**src/rtl/l2_sample_driver.sv**
```systemverilog
// Sample FIFO plus a send/collect FSM feeding an L2 accumulator.
// Samples are queued in IDLE, streamed out on start, and the accumulator's last f is kept as the result.
module l2_sample_driver #(
    parameter int DEPTH = 8,
    parameter int TMO   = 15
) (
    input  logic                   clk,
    input  logic                   reset,
    input  logic [7:0]             load_data,
    input  logic                   load_valid,
    output logic                   load_ready,
    input  logic                   start,
    input  logic [$clog2(DEPTH):0] len,
    input  logic                   hold,
    output logic [7:0]             a,
    output logic                   valid_in,
    input  logic [19:0]            f,
    input  logic                   valid_out,
    output logic [19:0]            result,
    output logic [19:0]            result_prev,
    output logic                   done,
    output logic [1:0]             err,
    output logic [1:0]             state_dbg
);

    localparam int AW = $clog2(DEPTH);
    localparam int LW = AW + 1;
    localparam int TW = $clog2(TMO + 1);

    typedef enum logic [1:0] {
        IDLE = 2'd0,
        SEND = 2'd1,
        WAIT = 2'd2,
        DONE = 2'd3
    } state_t;

    state_t          state;
    logic [7:0]      mem [DEPTH];
    logic [AW-1:0]   wr_ptr;
    logic [AW-1:0]   rd_ptr;
    logic [LW-1:0]   count;
    logic [LW-1:0]   len_q;
    logic [LW-1:0]   sent;
    logic [LW-1:0]   returned;
    logic [LW-1:0]   ret_next;
    logic [TW-1:0]   tmo_cnt;
    logic [19:0]     last_f;
    logic [19:0]     f_next;
    logic            rdy_en;
    logic            push;
    logic            pop;
    logic            collecting;

    // load: a sample transfers on any rising edge where load_valid && load_ready;
    // load_valid while load_ready is low is simply discarded, nothing is held over.
    assign load_ready = rdy_en && (state == IDLE) && (count != LW'(DEPTH));
    assign push       = load_valid && load_ready;
    assign pop        = (state == SEND) && !hold;
    assign collecting = (state == SEND) || (state == WAIT);
    assign ret_next   = returned + LW'(valid_out);
    assign f_next     = valid_out ? f : last_f;
    assign state_dbg  = state;

    always_ff @(posedge clk) begin
        if (push) begin
            mem[wr_ptr] <= load_data;
        end
    end

    always_ff @(posedge clk or posedge reset) begin
        if (reset) begin
            state       <= IDLE;
            rdy_en      <= 1'b0;
            wr_ptr      <= '0;
            rd_ptr      <= '0;
            count       <= '0;
            len_q       <= '0;
            sent        <= '0;
            returned    <= '0;
            tmo_cnt     <= '0;
            last_f      <= '0;
            a           <= '0;
            valid_in    <= 1'b0;
            result      <= '0;
            result_prev <= '0;
            done        <= 1'b0;
            err         <= 2'd0;
        end else begin
            rdy_en <= 1'b1;
            if (push) begin
                wr_ptr <= wr_ptr + AW'(1);
            end
            if (pop) begin
                rd_ptr <= rd_ptr + AW'(1);
            end
            count <= count + LW'(push) - LW'(pop);

            if (collecting && valid_out) begin
                returned <= ret_next;
                last_f   <= f;
            end

            case (state)
                IDLE: begin
                    valid_in <= 1'b0;
                    done     <= 1'b0;
                    if (start && (len != '0)) begin
                        if (len <= count) begin
                            err      <= 2'd0;
                            sent     <= '0;
                            returned <= '0;
                            tmo_cnt  <= '0;
                            len_q    <= len;
                            state    <= SEND;
                        end else begin
                            err   <= 2'd1;
                            done  <= 1'b1;
                            state <= DONE;
                        end
                    end
                end
                SEND: begin
                    done <= 1'b0;
                    if (valid_out) begin
                        tmo_cnt <= '0;
                    end
                    if (!hold) begin
                        a        <= mem[rd_ptr];
                        valid_in <= 1'b1;
                        sent     <= sent + LW'(1);
                        if ((sent + LW'(1)) == len_q) begin
                            state <= WAIT;
                        end
                    end else begin
                        valid_in <= 1'b0;
                    end
                end
                WAIT: begin
                    valid_in <= 1'b0;
                    // a valid_out landing on the final count is folded in through f_next
                    if (ret_next == len_q) begin
                        result_prev <= result;
                        result      <= f_next;
                        done        <= 1'b1;
                        state       <= DONE;
                    end else if (valid_out) begin
                        tmo_cnt <= '0;
                    end else if (tmo_cnt == TW'(TMO - 1)) begin
                        err   <= 2'd2;
                        done  <= 1'b1;
                        state <= DONE;
                    end else begin
                        tmo_cnt <= tmo_cnt + TW'(1);
                    end
                end
                DONE: begin
                    valid_in <= 1'b0;
                    done     <= 1'b0;
                    state    <= IDLE;
                end
                default: begin
                    state <= IDLE;
                end
            endcase
        end
    end

endmodule

```
**config.mk**
```make
export PLATFORM = ihp-sg13g2
export DESIGN_NAME = l2_sample_driver
export DESIGN_NICKNAME = d
export VERILOG_FILES = /design/src/rtl/l2_sample_driver.sv
export SDC_FILE = /design/constraint.sdc
export NUM_CORES = 1
export LEC_CHECK = 0
export BUFFER_PORTS_ARGS = -buffer_cell sg13g2_buf_2
export CORE_UTILIZATION = 58
export DETAILED_ROUTE_END_ITERATION = 16
export PLACE_DENSITY = 0.82
export SLEW_MARGIN = 0
export SYNTH_ARGS = -nofsm -noshare
export SYNTH_HDL_FRONTEND = slang
export SYNTH_SLANG_ARGS = --single-unit
```
**constraint.sdc**
```tcl
create_clock -name clk -period 2.8 [get_ports clk]
set_input_delay 0.42 -clock clk [delete_from_list [all_inputs] [get_ports clk]]
set_output_delay 0.42 -clock clk [all_outputs]
set_load 0.02 [all_outputs]
```
==> flow_summary.json, run 1 <==
{
  "outcome": "complete, but fails checks",
  "violations": "max-fanout violations",
  "io_buffers": 92,
  "htreeDepth": 5,
  "cts_buffer_depth": 3,
  "syn_avg_cell_area_um2": 22.4,
  "final_cells": 830,
  "ctsRootBufferMaster": "buf_8",
  "critPathKind": "flip-flop to flip-flop",
  "r2r_cells": 6,
  "crit_path_end_kind": "flip-flop",
  "finalMaxSlewViolations": 0,
  "grt_pass1_vias": 5438,
  "path_clk_slew_ns": 0.03,
  "setup_viol": 0,
  "die_w_um": 190,
  "antenna_found_initial": 0,
  "worstMarginPinSlew_ns": 0.700,
  "skew_ns": 0.0125,
  "power_per_cell_area_nw_per_um2": 584,
  "die_y_um": 190,
  "row_count": 40,
  "worstReg2RegStart": "state_dbg[0]$_DFFE_PP0P_",
  "nWellTaps": 0,
  "drive_gt1_frac": 0.176,
  "drt-pass1-iter-count": 4,
  "holdCritPathClass": "input port to flip-flop",
  "dp_hpwl_mm": 16.8,
  "fin_nets": 865,
  "leakage_nw": 567,
  "grt-ovfl-total": 0,
  "slew-limit-headroom": 0.721,
  "grt_pass1_wl_mm": 37.4,
  "grt_max_degree": 17,
  "yosys_most_used_dff": "dfrbpq_1",
  "finalCritPeriodShare": 0.681,
  "drv_cap": 0,
  "antenna_left": 0,
  "postCtsSetupBuffers": 0,
  "num-fill-cells": 947,
  "crit_fanout": 8,
  "endpoint": "mem[4][3]$_DFFE_PP_",
  "vias_per_cell": 6.16,
  "start_util": 0.596,
  "metal3_length_mm": 10.2,
  "ys_warn_count": 1,
  "metal2_length_mm": 12.7,
  "postCtsResizedCells": 0,
  "synth_cells": 623,
  "regArea_um2": 8080,
  "setup_ws_ns": 0.894,
  "via_count": 5115,
  "multiInputGateArea_um2": 5150,
  "fp.coreArea_um2": 23400,
  "fmax_mhz": 525,
  "pre_cts_slack_ns": 0.896,
  "crit_required_ns": 3.04,
  "fanout_violations": 1,
  "worstPathArrival_ns": 2.15,
  "post-route-drc-count": 0,
  "metal4_length_um": 488,
  "final_common_cell": "dfrbpq_1",
  "antennaDiodeCount": 0,
  "min_period_ns": 1.91,
  "syn_area_um2": 13900,
  "rsz0062_at_grt": "no",
  "cts-buffers-inserted": 49,
  "wire_per_inst_um": 28.3,
  "cts_hold_buf": 0,
  "wl_mm": 23.5,
  "hold_viol": 0,
  "areaGrowthSynthToFinish_pct": 18.4,
  "critPathLaunchType": "flip-flop",
  "place_congestion": 0.475,
  "grt_use_total": 0.0895,
  "place_inst": 776,
  "drtIter0Drc": 323,
  "tns_ns": 0,
  "startpoint": "state_dbg[0]$_DFFE_PP0P_",
  "cts.sink_count": 165,
  "final_cell_mix": "dfrbpq_1 (165), mux2_1 (109), buf_2 (92), tiehi (65), buf_1 (47)",
  "ff2ff_setup_slack_ns": 0.89,
  "cts_tree": "done",
  "yosysUniqueCellTypes": 34,
  "ys_seq_area_frac": 0.580,
  "dieArea_um2": 36100,
  "ys_ff_latch": 165,
  "r2r-end": "mem[4][3]$_DFFE_PP_",
  "clkLatencyLatePin_ns": 0.38,
  "ios": 93,
  "peakVddDrop_mv": 10.2
}
registers in the layout, summed over array words and instances (netlist names), 4 cells and up:
signal       flops
count            4
a                8
result          20
mem             64
len_q            4
last_f          20
returned         4
sent             4
result_prev     20
tmo_cnt          4
cells by family after synthesis:
kind of cell,share of synthesized area
flops,0.580
simple gates,0.0992
mux,0.186
compound gates,0.0629
buf+inv,0.0495
xor+xnor,0.0219
other cells,0.000521
cell type report:
cell class                 count  area share
inverter                      14     0.00462
tie                           65      0.0286
clock buffer                  49      0.0912
multi-input combinational    393       0.312
timing repair buffer         139      0.0713
sequential                   165       0.490
clock inverter                 5     0.00165
synth_stat cells, drive strengths merged, types with 8 or more instances:
cell type    n  area share
nor2        21       0.012
nand3       10      0.0065
dfrbpq     165        0.58
inv         14      0.0055
and2        28       0.018
nand2b       8      0.0056
nor2b       17       0.011
mux4        16       0.044
nor3        10      0.0065
a21oi       35       0.023
nand2       42       0.022
o21ai       42       0.027
mux2       109        0.14
xnor2       13       0.014
xor2         8      0.0083
buf         50       0.044
worst max-delay path, stage by stage, from the launching register on:
cell and delay, ns:
dfrbpq_1 0.19, buf_1 0.15, nor2_2 0.11, o21ai_1 0.13
nor3_1 0.27, nand3b_1 0.66, mux2_1 0.27
metrics by stage:
stage	util	total power [W]	area [µm²]	hold WS, ns
floorplan	-	0.00658	14400	0.266
global placement	0.640	0.00706	15000	0.271
detailed placement	0.640	0.00717	15000	0.276
CTS	0.706	0.00967	16500	0.224
global route	0.706	0.0100	16500	0.199
finish	0.706	0.00964	16500	0.247
worst min-delay path by stage:
stage	from	endpoint	slack, ns	cells past startpoint
floorplan	wr_ptr[0]$_DFFE_PP0P_	wr_ptr[0]$_DFFE_PP0P_	0.27	1
finish	f[2]	last_f[2]$_DFFE_PP0P_	0.25	2
global route	f[2]	last_f[2]$_DFFE_PP0P_	0.20	2
global placement	a[2]$_DFFE_PP0P_	a[2]$_DFFE_PP0P_	0.27	2
CTS	f[9]	last_f[9]$_DFFE_PP0P_	0.22	2
detailed placement	a[5]$_DFFE_PP0P_	a[5]$_DFFE_PP0P_	0.28	2
metal layers:
metal / share of wire / track usage
Metal3: 0.44 / 0.137
Metal2: 0.54 / 0.230
Metal5: 0 / 0
Metal4: 0.021 / 0.00148
power breakdown:
| group | internal, W | total, W | switching, W |
|---|---|---|---|
| registers | 0.00460 | 0.00503 | 0.000429 |
| logic | 0.00117 | 0.00213 | 0.000961 |
| clock network | 0.00170 | 0.00248 | 0.000779 |
No activity file was read; power rests on OpenSTA's default activity.
==> run 2: changes to the inputs <==
==> constraint.sdc (replaced) <==
create_clock -name clk -period 1.9 [get_ports clk]
set_input_delay 0.285 -clock clk [delete_from_list [all_inputs] [get_ports clk]]
set_output_delay 0.285 -clock clk [all_outputs]
set_load 0.02 [all_outputs]
==> flow_summary.json, run 2 (same netlist as run 1, synthesis figures left out) <==
{
  "dieArea_um2": 36100,
  "antenna_found_initial": 0,
  "metal4_length_um": 727,
  "final_cell_mix": "dfrbpq_1 (165), mux2_1 (109), buf_2 (94), tiehi (65), buf_1 (61)",
  "cts_hold_buf": 0,
  "fp.coreArea_um2": 23400,
  "postCtsSetupBuffers": 0,
  "antenna_left": 0,
  "worstMarginPinSlew_ns": 0.484,
  "fin_nets": 883,
  "tns_ns": 0,
  "skew_ns": 0.00991,
  "fanout_violations": 1,
  "slew-limit-headroom": 0.807,
  "ctsRootBufferMaster": "buf_8",
  "cts_buffer_depth": 3,
  "start_util": 0.596,
  "leakage_nw": 561,
  "fmax_mhz": 641,
  "holdCritPathClass": "input port to flip-flop",
  "regMostFlops": "mem",
  "crit_fanout": 8,
  "wire_per_inst_um": 28.3,
  "row_count": 40,
  "use_metal3": 0.134,
  "dp_hpwl_mm": 17.8,
  "htreeDepth": 5,
  "ios": 93,
  "critPathLaunchType": "flip-flop",
  "grt_pass1_wl_mm": 38.0,
  "hold_viol": 0,
  "cts_tree": "done",
  "grt_pass1_vias": 5511,
  "vias_per_cell": 6.18,
  "timing.hold.ws_ns": 0.111,
  "final_common_cell": "dfrbpq_1",
  "nWellTaps": 0,
  "path_clk_slew_ns": 0.03,
  "violations": "max-fanout violations",
  "postCtsResizedCells": 0,
  "power_per_cell_area_nw_per_um2": 855,
  "drtIter0Drc": 267,
  "antennaDiodeCount": 0,
  "die_w_um": 190,
  "cts.sink_count": 165,
  "io_buffers": 92,
  "metal3_length_mm": 10.0,
  "die_y_um": 190,
  "crit_required_ns": 2.15,
  "rsz0062_at_grt": "no",
  "grt_use_metal4": 0.00482,
  "setup_viol": 0,
  "top_usage_layer": "Metal2",
  "critPathKind": "flip-flop to flip-flop",
  "drive_gt1_frac": 0.178,
  "worstPathArrival_ns": 1.81,
  "grtUsagemetal2": 0.237,
  "peakVddDrop_mv": 13.3,
  "clkLatencyLatePin_ns": 0.37,
  "areaGrowthSynthToFinish_pct": 19.6,
  "place_congestion": 0.471,
  "post-route-drc-count": 0,
  "grt-ovfl-total": 0,
  "grt_use_total": 0.0911,
  "outcome": "complete, but fails checks",
  "crit_path_end_kind": "flip-flop",
  "cts-buffers-inserted": 49,
  "grt_max_degree": 17,
  "metal2_length_mm": 13.2,
  "largest_reg_flops": 64,
  "finalMaxSlewViolations": 0,
  "drt-pass1-iter-count": 4,
  "finalCritPeriodShare": 0.821,
  "drv_cap": 0,
  "wl_mm": 24.0,
  "min_period_ns": 1.56,
  "via_count": 5238
}
## run 2: changes by cell type in the layout (fill, tap and decap cells not counted), sizes merged
cell  delta
buf     +18
## run 2: path summary, 6_finish.rpt
kind / start / endpoint / slack (ns) / cells past startpoint
setup / recovery: state_dbg[0]$_DFFE_PP0P_ / last_f[13]$_DFFE_PP0P_ / 0.34 / 5
hold / removal: f[1] / last_f[1]$_DFFE_PP0P_ / 0.11 / 2
setup reg to reg: state_dbg[0]$_DFFE_PP0P_ / last_f[13]$_DFFE_PP0P_ / 0.34 / 5
hold reg to reg: a[1]$_DFFE_PP0P_ / a[1]$_DFFE_PP0P_ / 0.29 / 2
max in group asynchronous: reset / wr_ptr[0]$_DFFE_PP0P_ / 1.21 / 4
min in group asynchronous: reset / result[5]$_DFFE_PP0P_ / 0.34 / 3
## run 2: power by group
group | internal (W) | switching, W | total (W)
Sequential | 0.00678 | 0.000677 | 0.00746
Clock | 0.00250 | 0.00114 | 0.00364
Combinational | 0.00174 | 0.00139 | 0.00314
Total | 0.0110 | 0.00321 | 0.0142
## run 2: metal layers
metal   part of all wire  up-vias
Metal3              0.42      120
Metal4             0.030        0
Metal2              0.55     2406
Metal1                 -     2712
Metal5                 0        -
## run 2: critical path, stage by stage, from the launching register on
cell	delay, ns
dfrbpq_1	0.25
buf_1	0.16
nor2b_1	0.13
o21ai_1	0.42
buf_1	0.28
mux2_1	0.21
## run 2: cell type report
class / instances / area (µm²)
fillers: 935 / 6710
clock buffers: 49 / 1500
flip-flops and latches: 165 / 8080
tie cells: 65 / 472
repair buffers: 157 / 1340
inverters: 14 / 78.0
clock inverters: 5 / 27.2
multi-input cells: 393 / 5150
## run 2: through the flow
step	total power, W	utilization	instance area, µm²	cells	worst slack (ns)
after floorplan	0.00968	-	14400	687	0.524
after global placement	0.0104	0.647	15100	794	0.274
after detailed placement	0.0106	0.647	15100	794	0.216
after CTS	0.0143	0.713	16700	848	0.329
after global routing	0.0148	0.713	16700	848	0.175
final	0.0142	0.713	16700	848	0.340
==> run 3: changes to the inputs <==
--- a/config.mk
+++ b/config.mk
@@ -5,6 +5,7 @@
 export SDC_FILE = /design/constraint.sdc
 export NUM_CORES = 1
 export LEC_CHECK = 0
+export ABC_AREA = 1
 export BUFFER_PORTS_ARGS = -buffer_cell sg13g2_buf_2
 export CORE_UTILIZATION = 58
 export DETAILED_ROUTE_END_ITERATION = 16
==> constraint.sdc (replaced) <==
create_clock -name clk -period 1.45 [get_ports clk]
set_input_delay 0.2175 -clock clk [delete_from_list [all_inputs] [get_ports clk]]
set_output_delay 0.2175 -clock clk [all_outputs]
set_load 0.02 [all_outputs]
==> flow_summary.json, run 3 <==
{
  "grt_max_degree": 17,
  "synthTopCellsByArea": "dfrbpq_1 (58%), nand2_1 (9.3%), o21ai_1 (8.5%), nand3_1 (3.5%), inv_1 (3.0%)",
  "via_count": 6242,
  "die_w_um": 190,
  "fmax_mhz": 716,
  "timing.hold.ws_ns": 0.0575,
  "clkLatencyLatePin_ns": 0.37,
  "intPower_w": 0.0140,
  "num-fill-cells": 1008,
  "post-route-drc-count": 0,
  "worstReg2RegStart": "returned[1]$_DFF_PP0_",
  "finalCritPeriodShare": 0.963,
  "final_cell_mix": "nand2_1 (178), dfrbpq_1 (163), o21ai_1 (131), buf_2 (102), inv_1 (81)",
  "cts_hold_buf": 0,
  "holdCritPathClass": "input port to flip-flop",
  "worstMarginPinSlew_ns": 0.268,
  "drt-pass1-iter-count": 5,
  "hold_viol": 0,
  "min_from": "f[14]",
  "cts_tree": "done",
  "yosysMostFrequentCell": "nand2_1",
  "antennaDiodeCount": 0,
  "place_inst": 1046,
  "wl_mm": 25.7,
  "drv_cap": 0,
  "power_switching_w": 0.00482,
  "antenna_found_initial": 0,
  "syn_area_um2": 14000,
  "final_area_um2": 17200,
  "critPathKind": "flip-flop to flip-flop",
  "outcome": "complete, but fails checks",
  "setup_ws_ns": 0.0539,
  "r2r_cells": 10,
  "switching_share": 0.256,
  "antenna_left": 0,
  "clkPwrFrac": 0.254,
  "yosys_most_used_dff": "dfrbpq_1",
  "fanout_violations": 1,
  "die_y_um": 190,
  "syn_avg_cell_area_um2": 16.6,
  "peakVddDrop_mv": 13.0,
  "worstPathArrival_ns": 1.62,
  "r2r-end": "result_prev[11]$_DFFE_PP0P_",
  "io_buffers": 92,
  "path_clk_slew_ns": 0.03,
  "grt-ovfl-total": 0,
  "ff2ff_setup_slack_ns": 0.05,
  "min_period_ns": 1.40,
  "skew_ns": 0.0102,
  "fin_nets": 1139,
  "finalMaxSlewViolations": 0,
  "cts.sink_count": 165,
  "largest_reg_flops": 64,
  "cts-buffers-inserted": 49,
  "ys_seq_area_frac": 0.577,
  "cts_buffer_depth": 3,
  "drtIter0Drc": 332,
  "ctsRootBufferMaster": "buf_8",
  "row_count": 40,
  "grt_use_total": 0.0944,
  "synth_cells": 844,
  "critPathLaunchType": "flip-flop",
  "nWellTaps": 0,
  "final_cells": 1104,
  "wire_per_inst_um": 23.2,
  "drive_gt1_frac": 0.168,
  "dieArea_um2": 36300,
  "holdPathEnd": "last_f[14]$_DFFE_PP0P_",
  "leakage_nw": 517,
  "regMostFlops": "mem",
  "slew-limit-headroom": 0.893,
  "power_per_cell_area_nw_per_um2": 1100,
  "yosysUniqueCellTypes": 27,
  "dp_hpwl_mm": 18.7,
  "combPwrFrac": 0.237,
  "start_util": 0.598,
  "grt_pass1_vias": 6316,
  "violations": "max-fanout violations",
  "fp.coreArea_um2": 23400,
  "areaGrowthSynthToFinish_pct": 22.7,
  "pre_cts_slack_ns": 0.0334,
  "seqPwrFrac": 0.509,
  "setup_viol": 0,
  "ys_warn_count": 1,
  "vias_per_cell": 5.65,
  "crit_path_end_kind": "flip-flop",
  "ys_ff_latch": 165,
  "final_common_cell": "nand2_1",
  "synth_top_area_cell": "dfrbpq_1",
  "synth_common_cells": "nand2_1 (180), dfrbpq_1 (165), o21ai_1 (131)",
  "place_congestion": 0.490,
  "crit_fanout": 8,
  "grt_pass1_wl_mm": 40.1,
  "placed_cell_area_um2": 15600,
  "ios": 93,
  "crit_required_ns": 1.67,
  "htreeDepth": 5,
  "hold_depth": 2,
  "synth_top_area_frac": 0.577
}
-- run 3: cell count changes after synthesis, sizes merged, moves of 15 or more --
cell	previous run	this run
and2	28	2
inv	14	77
mux2	109	19
mux4	16	0
nand2	42	188
nand2b	8	32
nand3	10	54
nor2	21	36
o21ai	42	131
-- run 3: power groups by stage --
stage | Clock (W) | Combinational, W | Sequential [W]
2_1_floorplan | 0 | 0.00282 | 0.00971
6_report | 0.00479 | 0.00447 | 0.00960
4_1_cts | 0.00481 | 0.00442 | 0.00960
3_5_place_dp | 0 | 0.00434 | 0.00964
5_1_grt | 0.00503 | 0.00495 | 0.00975
3_3_place_gp | 0 | 0.00421 | 0.00959
-- run 3: cells by family after synthesis --
| group | synth area share |
|---|---|
| AND/OR/NAND/NOR | 0.201 |
| multiplexers | 0.0246 |
| AO/OA/AOI/OAI | 0.118 |
| flip-flops | 0.577 |
| buffers and inverters | 0.0627 |
| other | 0.000518 |
| XOR/XNOR | 0.0166 |
-- run 3: routing by layer --
layer / vias up / track usage / routed length [µm]
Metal4: 0 / 0 / 481
Metal3: 101 / 0.151 / 11500
Metal5: - / 0 / 0
Metal2: 2796 / 0.235 / 13600
Metal1: 3345 / - / -
-- run 3: repair_timing --
item | CTS | global route
setup buffers | 0 | 4
endpoints found under the setup margin | 0 | 28
resized for setup | 0 | 7
-- run 3: through the flow --
stage / power (W) / utilization / TNS [ns]
3_5_place_dp: 0.0140 / 0.666 / 0
6_report: 0.0189 / 0.733 / 0
2_1_floorplan: 0.0125 / - / 0
4_1_cts: 0.0188 / 0.731 / 0
3_3_place_gp: 0.0138 / 0.666 / 0
5_1_grt: 0.0197 / 0.733 / -0.323
-- run 3: cell type report --
cell class	instances	area, µm²	area share
clock inverters	5	27.2	0.00158
flip-flops and latches	165	8090	0.470
clock buffers	49	1500	0.0875
inverters	77	421	0.0245
repair buffers	181	1630	0.0947
multi-input cells	562	5050	0.294
tie cells	65	472	0.0274
-- run 3: how the worst max path moves through the flow --
stage	depth (start not counted)	slack [ns]	end	startpoint
4_1_cts	10	0.08	result_prev[11]$_DFFE_PP0P_	returned[0]$_DFF_PP0_
6_report	10	0.05	result_prev[11]$_DFFE_PP0P_	returned[1]$_DFF_PP0_
5_1_grt	10	-0.04	result_prev[19]$_DFFE_PP0P_	returned[0]$_DFF_PP0_
3_5_place_dp	13	0.03	result[8]$_DFFE_PP0P_	valid_out
3_3_place_gp	13	0.09	result_prev[16]$_DFFE_PP0P_	valid_out
2_1_floorplan	1	0.14	a[0]$_DFFE_PP0P_	reset
-- run 3: critical path: stages (launching register included) --
cell,delay [ns]
dfrbpq_2,0.20
nand3_1,0.13
nand2_1,0.09
nand2_2,0.08
xnor2_1,0.11
nor2_2,0.09
nand3_1,0.12
buf_4,0.13
buf_8,0.09
buf_4,0.09
o21ai_1,0.14
